$ cat config.mk
export PLATFORM = ihp-sg13g2
export DESIGN_NAME = serial_chunk_adder
export DESIGN_NICKNAME = d
export VERILOG_FILES = /design/src/rtl/serial_chunk_adder.sv
export SDC_FILE = /design/constraint.sdc
export NUM_CORES = 1
export LEC_CHECK = 0
export BUFFER_PORTS_ARGS = -buffer_cell sg13g2_buf_2
export CORE_ASPECT_RATIO = 0.5
export CORE_UTILIZATION = 40
export CTS_CLUSTER_SIZE = 6
export DETAILED_ROUTE_END_ITERATION = 8
export GPL_TIMING_DRIVEN = 1
export SYNTH_ARGS = -nofsm -noshare
export SYNTH_HDL_FRONTEND = slang
export SYNTH_SLANG_ARGS = --single-unit
$ cat constraint.sdc
create_clock -name clk_i -period 2.4 [get_ports clk_i]
set_input_delay 0.12 -clock clk_i [delete_from_list [all_inputs] [get_ports clk_i]]
set_output_delay 0.12 -clock clk_i [all_outputs]
set_load 0.01 [all_outputs]
$ cat src/rtl/serial_chunk_adder.sv
// ---------------------------------------------------------------------------
// serial_chunk_adder
//
// Multi-cycle adder/subtractor. It processes two WIDTH-bit operands CHUNK bits
// per clock through a CHUNK-bit ripple of full adders. The carry between
// chunks is held in a register. The block reports the unsigned carry (no
// borrow in subtract mode) and the signed two's-complement overflow.
//
// Parameters:
//   WIDTH    operand/result width, WIDTH >= 1
//   CHUNK    bits processed per cycle, WIDTH must be a multiple of CHUNK
//
// Ports:
//   clk_i    clock, all state updates on the rising edge
//   rst_i    synchronous active-high reset, aborts any operation in flight
//   start_i  request a new operation, sampled only while idle
//   sub_i    0: x + y, 1: x - y (latched with the operands)
//   x_i      first operand, latched on an accepted start
//   y_i      second operand, latched on an accepted start
//   busy_o   high while an operation is in progress
//   done_o   one-cycle pulse when s_o/c_o/v_o are final
//   s_o      sum/difference modulo 2^WIDTH
//   c_o      final carry out (subtract: 1 = no borrow)
//   v_o      signed overflow
// ---------------------------------------------------------------------------
module serial_chunk_adder #(
   parameter int unsigned WIDTH = 16,
   parameter int unsigned CHUNK = 4
) (
   input  logic             clk_i,
   input  logic             rst_i,
   input  logic             start_i,
   input  logic             sub_i,
   input  logic [WIDTH-1:0] x_i,
   input  logic [WIDTH-1:0] y_i,
   output logic             busy_o,
   output logic             done_o,
   output logic [WIDTH-1:0] s_o,
   output logic             c_o,
   output logic             v_o
);

   localparam int unsigned N     = WIDTH / CHUNK;
   localparam int unsigned KW    = (N > 1) ? $clog2(N) : 1;
   localparam logic [KW-1:0] KLast = KW'(N - 1);

   typedef enum logic [0:0] {StIdle, StRun} state_e;

   state_e           state_q, state_d;
   // Operand registers shift right by CHUNK each RUN cycle, so the active
   // chunk is always in the low bits.
   logic [WIDTH-1:0] xr_q, xr_d;
   logic [WIDTH-1:0] yr_q, yr_d;
   logic             carry_q, carry_d;
   logic [KW-1:0]    k_q, k_d;
   logic [WIDTH-1:0] s_q, s_d;
   logic             c_q, c_d;
   logic             v_q, v_d;
   logic             busy_q, busy_d;
   logic             done_q, done_d;

   logic [CHUNK-1:0] chunk_a;
   logic [CHUNK-1:0] chunk_b;
   logic [CHUNK-1:0] chunk_sum;
   logic             chunk_cout;
   logic             chunk_cmsb;   // carry into the top bit of the chunk

   assign chunk_a = xr_q[CHUNK-1:0];
   assign chunk_b = yr_q[CHUNK-1:0];

   // CHUNK-bit ripple of full adders: the only combinational path per cycle.
   always_comb begin
      logic cy;
      chunk_sum  = '0;
      cy         = carry_q;
      chunk_cmsb = carry_q;
      for (int i = 0; i < int'(CHUNK); i++) begin
         chunk_sum[i] = chunk_a[i] ^ chunk_b[i] ^ cy;
         chunk_cmsb   = cy;
         cy           = (chunk_a[i] & chunk_b[i]) | (cy & (chunk_a[i] ^ chunk_b[i]));
      end
      chunk_cout = cy;
   end

   // Next-state and datapath updates.
   always_comb begin
      state_d = state_q;
      xr_d    = xr_q;
      yr_d    = yr_q;
      carry_d = carry_q;
      k_d     = k_q;
      s_d     = s_q;
      c_d     = c_q;
      v_d     = v_q;
      busy_d  = busy_q;
      done_d  = 1'b0;   // done only ever pulses on completion

      unique case (state_q)
         StIdle: begin
            if (start_i) begin
               xr_d    = x_i;
               // Subtraction as x + ~y + 1: the +1 enters as the initial carry.
               yr_d    = sub_i ? ~y_i : y_i;
               carry_d = sub_i;
               k_d     = '0;
               s_d     = '0;
               c_d     = 1'b0;
               v_d     = 1'b0;
               busy_d  = 1'b1;
               state_d = StRun;
            end
         end

         StRun: begin
            xr_d    = xr_q >> CHUNK;
            yr_d    = yr_q >> CHUNK;
            carry_d = chunk_cout;
            k_d     = k_q + KW'(1);
            for (int j = 0; j < int'(N); j++) begin
               if (k_q == KW'(j)) begin
                  s_d[j*CHUNK +: CHUNK] = chunk_sum;
               end
            end
            if (k_q == KLast) begin
               c_d     = chunk_cout;
               // The top bit of the last chunk is bit WIDTH-1 of the operands.
               v_d     = chunk_cmsb ^ chunk_cout;
               busy_d  = 1'b0;
               done_d  = 1'b1;
               k_d     = '0;
               state_d = StIdle;
            end
         end

         default: begin
            state_d = StIdle;
            busy_d  = 1'b0;
         end
      endcase
   end

   always_ff @(posedge clk_i) begin
      if (rst_i) begin
         state_q <= StIdle;
         xr_q    <= '0;
         yr_q    <= '0;
         carry_q <= 1'b0;
         k_q     <= '0;
         s_q     <= '0;
         c_q     <= 1'b0;
         v_q     <= 1'b0;
         busy_q  <= 1'b0;
         done_q  <= 1'b0;
      end else begin
         state_q <= state_d;
         xr_q    <= xr_d;
         yr_q    <= yr_d;
         carry_q <= carry_d;
         k_q     <= k_d;
         s_q     <= s_d;
         c_q     <= c_d;
         v_q     <= v_d;
         busy_q  <= busy_d;
         done_q  <= done_d;
      end
   end

   assign busy_o = busy_q;
   assign done_o = done_q;
   assign s_o    = s_q;
   assign c_o    = c_q;
   assign v_o    = v_q;

endmodule
# After elaboration in Yosys (flattened, before gate mapping)
# Index checks and enable logic that the tools add are counted.
# totals
regBits	56
input_bits	36
wordCells	79
# op_classes
bitwise_logic	23
n_eq_ne	8
n_addsub	1
reduce_logical	6
muxes	28
# op_table
op	count
$pmux W16 S2	3
$mux W16	4
$mux W4	4
$not A16 Y16	1
$pmux W1 S2	5
$mux W1	9
$xor A1 B1 Y1	9
$and A1 B1 Y1	8
$ne A2 B1 Y1 const B	4
$reduce_and A2 Y1	4
$eq A2 B2 Y1 const B	2
$mux W2	2
$or A1 B1 Y1	4
$pmux W2 S2	1
$add A2 B1 Y2 const B	1
$eq A2 B1 Y1 const B	1
$logic_not A2 Y1	1
$ne A2 B2 Y1 const B	1
$reduce_or A2 Y1	1
$not A1 Y1	1

# Logic depth before layout (Yosys ltp)
# Gate-level depths: netlist (run 1).
# depth
word_depth	12
mapped_depth	6
depth_no_buf	5

# Worst setup path after synthesis (run 1)
# OpenSTA, ideal clock, no wires.
# synth_path
kind	register to register
start	register yr_q[0]
end	register v_q, in the netlist v_o
path_stages_with_launch	7
t_arrival_ns	0.901
path_slack_ns	1.365
path_buffers	1
synth_period_minus_slack_ns	1.035
setup_ns	0.134
path_cell_list	dfrbpq_1 -> o21ai_1 -> a21oi_2 -> or2_1 -> buf_4 -> a221oi_1 -> a221oi_1
# synth_via
elab_chain_cells	12
word_cells_on_any_way	13
classes_between	mux (2); bitwise (11)
# synth_lines
item	line_no	rtl
start, declared	53	logic [WIDTH-1:0] yr_q, yr_d;
start signal, assigned	157	yr_q <= yr_d;
$xor A1 B1 Y1	80	cy = (chunk_a[i] & chunk_b[i]) | (cy & (chunk_a[i] ^ chunk_b[i]));
$and A1 B1 Y1	80	
$or A1 B1 Y1 (*)	80	
$and A1 B1 Y1 (*)	80	
$or A1 B1 Y1 (*)	80	
$and A1 B1 Y1 (*)	80	
$or A1 B1 Y1 (*)	80	
$and A1 B1 Y1	80	
$or A1 B1 Y1	80	
$xor A1 B1 Y1 (*)	127	v_d = chunk_cmsb ^ chunk_cout;
$mux W1 (*)	124	if (k_q == KLast) begin
$pmux W1 S2 (*)	98	unique case (state_q)
end signal, assigned	162	v_q <= v_d;
end, declared	58	logic v_q, v_d;
# Every way passes the cells marked *; elsewhere a longest branch is shown, timed or not. The select of a mux whose other input is x is not followed.
# A chain may end at the register's enable or synchronous reset.

# Worst setup path after layout (run 1)
# layout_path
start	register state_q
end	register yr_q[15]
# layout_via
elab_chain_cells	2
word_cells_on_any_way	3
classes_between	eq/ne (1); mux (1); bitwise (1)
# layout_lines
item	line_no	rtl
start, declared	49	state_e state_q, state_d;
start signal, assigned	144	state_q <= StIdle;
start signal, assigned	155	state_q <= state_d;
$not A1 Y1 (no line)	n/a	
$pmux W16 S2 or $ne A2 B2 Y1 (tied branches)	n/a	
# Several ways; a longest one is shown, not always the timed one.

==> qor.yml, run 1 <==
ant_nets: 0
nNetsFinal: 526
crit_top_cell: "buf_1"
grt_max_degree: 9
taps: 0
power_switching_mw: 0.3492
drive_above_1_share: 0.1332
fp-row-count: 21
drv_fanout: 0
worst_slew_pin_slew_ps: 349.5
diodes: 0
fp.dieH_um: 119.0
grt_overflow: 0
p_comb_frac: 0.100
grt_pass1_wl_um: 15820
antenna_found_initial: 0
numCtsBuffers: 9
cts_tree: "built"
cts-resized-gates: 0
clock_latency_ps: 180
routed_wl_um: 9637
cp.arrival_ps: 1350
drc: 0
place.gp.congestion: 0.4731
dieWidth_um: 203.1
r2r_setup_slack_ps: 1100
ys_warn_count: 1
worst_slack_ps: 1102
slew_violations: 0
yosys-top-cells-area: "dfrbpq_1, a21oi_1, nand2_1, xnor2_1, nand2b_1"
syn_avg_cell_area_um2: 15.48
cp-end-kind: "flop"
ios: 56
cp_slowest_cell: "dfrbpq_1"
netlist.area_leader.share: 0.4856
dp_hpwl_um: 7537
worstPathCellList: "buf_1, buf_1, buf_1, buf_1, or2_1, nor2_1"
status: "complete, no violations"
worstSetupPathDepth: 6
crit_fanout: 8
irDropWorstVdd_uv: 2793
rsz0062_at_grt: "no"
crit_buf_inv: 4
cts_buffer_depth: 2
ff2ff_path_depth: 6
hp-class: "in2reg"
internal-power_mw: 1.690
pre_cts_slack_ps: 1108
initial_core_util: 0.4249
cts_max_level: 3
drt_iter0_drc: 87
clockPowerShare: 0.241
wl_per_cell_um: 19.75
hold_ws_ps: 112.0
hold_depth: 3
seq_area_frac_synth: 0.4856
area_delta_synth_final_pct: 19.36
io_buffers: 55
crit_family: "buffers and inverters"
worst_clock_skew_ps: 3.820
path_clk_slew_ps: 30
crit_path_max_incr_delay_ps: 220
ys.flop_type: "dfrbpq_1"
die_area_um2: 24170
avgViaCountPerCell: 5.262
clockRootBuffer: "buf_8"
start_kind: "flop"
worst-setup-path-type: "reg2reg"
synth_top_cell_by_area: "dfrbpq_1"
synth_area_um2: 5650
relSlewSlack: 0.8606
track_usage: 0.05663
drv_cap: 0
fin_crit_sh: 0.5408
core_um2: 13300
min_period_ps: 1298
setup_viol: 0
hold_buffers: 0
power.density_nw_per_um2: 302.5
postCtsSetupBuffers: 0
p_leak_nw: 430.3
synthDistinctLibCells: 28
seq_power_share: 0.659
critPathRequiredTime_ps: 2460
setup_tns_ps: 0
hold_viol_final: 0
cts_num_sinks: 56
grt_pass1_vias: 2732
firstDrtPassIters: 4
num_vias: 2568
synth-seq-cells: 56
p_sw_frac: 0.1712
postSynthCellCount: 365
timing.fmax_mhz: 770.4
Yosys cell counts, drive strengths merged, types with 2 or more instances:
master,number
or2,2
nor3,8
a21oi,65
o21ai,9
nand3,14
nor2,38
xor2,3
dfrbpq,56
mux2,10
xnor2,21
a221oi,2
a21o,3
nor2b,9
nand2,48
inv,2
a22oi,4
buf,25
and2,8
nand2b,33
power by group through the flow:
| stage | logic [mW] | clock network [mW] | registers (mW) |
|---|---|---|---|
| global placement | 0.202 | 0 | 1.36 |
| global route | 0.233 | 0.542 | 1.35 |
| floorplan | 0.149 | 0 | 1.35 |
| detailed placement | 0.204 | 0 | 1.36 |
| finish | 0.204 | 0.492 | 1.34 |
| CTS | 0.205 | 0.506 | 1.34 |
path summary, 6_finish.rpt:
path	startpoint	to
max	state_q	yr_q[15]
min	x_i[14]	xr_q[14]
max reg2reg	state_q	yr_q[15]
min reg2reg	yr_q[11]	yr_q[7]
worst reg2reg max path: stages, from the launching register on:
cell and delay [ps]:
dfrbpq_1 220, buf_1 170, buf_1 160, buf_1 170
buf_1 180, or2_1 200, nor2_1 70
metal layers:
layer / wire length [um] / up-vias / track usage / share of wire
Metal1: - / 1454 / - / -
Metal2: 5185 / 1097 / 0.1381 / 0.54
Metal3: 4372 / 15 / 0.09402 / 0.45
Metal4: 65 / 2 / 0 / 0.0067
Metal5: 14 / - / 0 / 0.0015
layout by cell type (no fill, tap or decap):
master / netlist / layout
dfrbpq_1: 56 / 56
a22oi_1: 4 / 4
nand3b_1: 1 / 1
buf_2: 4 / 55
nor3_1: 8 / 8
or3_1: 1 / 1
buf_8: 1 / 9
a21oi_2: 1 / 1
tiehi: 1 / 56
a21oi_1: 64 / 64
nand4_1: 1 / 1
o21ai_1: 9 / 9
and2_1: 8 / 8
and3_1: 1 / 1
xnor2_1: 21 / 21
nand2b_1: 33 / 33
nor2_1: 38 / 38
nand2_1: 48 / 48
xor2_1: 3 / 3
a221oi_1: 2 / 2
mux2_1: 10 / 10
or2_1: 2 / 2
nand3_1: 14 / 14
inv_1: 2 / 2
nor2b_1: 9 / 9
a21o_1: 3 / 3
buf_1: 17 / 29
registers in the layout (all words and copies together) (netlist names):
| name | count |
|---|---|
| yr_q | 16 |
| s_o | 16 |
| c_o | 1 |
| carry_q | 1 |
| k_q | 2 |
| busy_o | 1 |
| done_o | 1 |
| state_q | 1 |
| xr_q | 16 |
| v_o | 1 |
logic make-up (layout without fill, tap and decap cells):
logic type | after synthesis | in the layout | synth area share
AO/OA/AOI/OAI | 83 | 83 | 0.1393
AND/OR/NAND/NOR | 164 | 164 | 0.2380
other | 1 | 56 | 0.001285
XOR/XNOR | 24 | 24 | 0.06166
multiplexers | 10 | 10 | 0.03211
buffers and inverters | 27 | 95 | 0.04207
flip-flops | 56 | 56 | 0.4856
metrics by stage:
stage / power (mW) / cells / utilization / instance area, um^2
global placement: 1.558 / 479 / 0.4912 / 6532
floorplan: 1.501 / 420 / - / 6049
CTS: 2.054 / 488 / 0.5072 / 6744
global route: 2.123 / 488 / 0.5072 / 6744
finish: 2.040 / 488 / 0.5072 / 6744
detailed placement: 1.560 / 479 / 0.4912 / 6532
cell type report:
type,count,area [um^2]
fillers,814,6554
tie cells,56,406.4
multi-input cells,281,2662
repair buffers,84,709.4
flip-flops and latches,56,2743
inverters,2,10.89
clock buffers,9,212.3
No activity file was read; power rests on OpenSTA's default activity.
==> run 2, diff against run 1 <==
==> constraint.sdc (replaced) <==
create_clock -name clk_i -period 1.3 [get_ports clk_i]
set_input_delay 0.065 -clock clk_i [delete_from_list [all_inputs] [get_ports clk_i]]
set_output_delay 0.065 -clock clk_i [all_outputs]
set_load 0.01 [all_outputs]
==> qor.yml, run 2 (synthesis results as in run 1) <==
status: "complete, no violations"
worst_clock_skew_ps: 5.978  # +2.157 ps
path_clk_slew_ps: 30  # about the same
cts-resized-gates: 0  # unchanged
hold_buffers: 0  # unchanged
crit_family: "compound AO/OA/AOI/OAI gates"
worstHoldEndpoint: "xr_q[14]"
crit_buf_inv: 0  # -4
power.density_nw_per_um2: 555.2  # +84%
start_kind: "flop"
critPathRequiredTime_ps: 1340  # -1120 ps
nNetsFinal: 532  # +1.1%
fin_crit_sh: 0.8988  # +0.3580
irDropWorstVdd_uv: 10230  # +270%
dp_cells: 485  # +1.3%
top_layer: "Metal4"
core_um2: 13300  # unchanged
worstPathCellList: "o21ai_1, a21oi_2, a21o_1, a21o_1, a221oi_1"
hold_viol_final: 0  # unchanged
fin_cells: 494  # +1.2%
wl_metal2_um: 5372  # +3.6%
crit_start: "yr_q[0]"
cts_num_sinks: 56  # unchanged
clockRootBuffer: "buf_8"
grt_pass1_vias: 2713  # -0.70%
dp_hpwl_um: 7675  # +1.8%
slew_violations: 0  # unchanged
drv_fanout: 0  # unchanged
grt_max_degree: 9  # unchanged
ff2ff_path_depth: 5  # -1
hp-class: "in2reg"
crit_top_cell: "a21o_1"
timing.fmax_mhz: 855.8  # +11%
fill_cells: 814  # unchanged
crit_fanout: 6  # -2
metal4_length_um: 89  # +37%
cts_max_level: 3  # unchanged
routed_wl_um: 9805  # +1.7%
r2r_start: "yr_q[0]"
worst_slack_ps: 131.5  # -970.5 ps
p_leak_nw: 427.1  # -0.75%
worst-setup-path-type: "reg2reg"
avgViaCountPerCell: 5.198  # -1.2%
hold_ws_ps: 56.52  # -55.50 ps
timing.rr.end: "v_o"
wl_metal3_um: 4342  # -0.69%
r2r_setup_slack_ps: 130  # -970 ps
die_area_um2: 24170  # unchanged
ios: 56  # unchanged
taps: 0  # unchanged
ant_nets: 0  # unchanged
fp.dieH_um: 119.0  # unchanged
pre_cts_slack_ps: 163.6  # -944.5 ps
firstDrtPassIters: 4  # unchanged
drt_iter0_drc: 88  # +1.1%
hold_depth: 3  # unchanged
setup_viol: 0  # unchanged
postCtsSetupBuffers: 0  # unchanged
area_delta_synth_final_pct: 20.17
antenna_found_initial: 0  # unchanged
drv_cap: 0  # unchanged
cp.arrival_ps: 1210  # -140 ps
worst_slew_pin_slew_ps: 258.4  # -91.04 ps
layout_commonest_cell: "a21oi_1"
cts_tree: "built"
track_usage: 0.05756  # +0.0009377
clock_latency_ps: 180  # about the same
rsz0062_at_grt: "no"
fp-row-count: 21  # unchanged
grt_pass1_wl_um: 15900  # +0.54%
setup_tns_ps: 0  # unchanged
crit_path_max_incr_delay_ps: 210  # about the same
relSlewSlack: 0.8969  # +0.03631
drive_above_1_share: 0.1336  # +0.0004065
dieWidth_um: 203.1  # unchanged
wl_per_cell_um: 19.85  # +0.51%
num_vias: 2568  # unchanged
diodes: 0  # unchanged
initial_core_util: 0.4249  # unchanged
final_util: 0.5106  # +0.003411
cp_slowest_cell: "dfrbpq_1"
min_period_ps: 1168  # -129.5 ps
place.gp.congestion: 0.4726  # -0.11%
io_buffers: 55  # unchanged
grt_overflow: 0  # unchanged
min_from: "x_i[14]"
layout_common_cells: "a21oi_1, dfrbpq_1, tiehi, buf_2, nand2_1"
drc: 0  # unchanged
cp-end-kind: "flop"
cts_buffer_depth: 2  # unchanged
numCtsBuffers: 9  # unchanged
-- run 2: cell type report --
class,instances,area [um^2],area share
flip-flops and latches,56,2743,0.4041
multi-input cells,281,2662,0.3920
repair buffers,90,754.8,0.1112
tie cells,56,406.4,0.05986
clock buffers,9,212.3,0.03127
inverters,2,10.89,0.001603
-- run 2: power by group --
| group | internal [mW] | total (mW) | switching (mW) |
|---|---|---|---|
| clock | 0.509 | 0.908 | 0.398 |
| combinational | 0.174 | 0.380 | 0.206 |
| sequential | 2.44 | 2.48 | 0.0419 |
| total | 3.12 | 3.77 | 0.646 |
-- run 2: worst reg2reg max path, stage by stage (launching register included) --
cell and delay, ps:
dfrbpq_1 210, o21ai_1 190, a21oi_2 150, a21o_1 200, a21o_1 140, a221oi_1 130
-- run 2: metal layers --
metal,vias to the layer above,global-route usage
Metal1,1462,-
Metal2,1074,0.1417
Metal3,32,0.09431
Metal4,0,0.0003826
Metal5,-,0
-- run 2: how the worst max path moves through the flow --
stage | endpoint | depth (start not counted)
3_5_place_dp | v_o | 5
5_1_grt | v_o | 5
2_1_floorplan | v_o | 6
3_3_place_gp | v_o | 5
4_1_cts | v_o | 5
6_report | v_o | 5
-- run 2: metrics by stage --
step	power [mW]	cell area [um^2]
6_report	3.770	6789
5_1_grt	3.925	6789
4_1_cts	3.800	6789
3_5_place_dp	2.884	6577
3_3_place_gp	2.879	6577
2_1_floorplan	2.770	6049
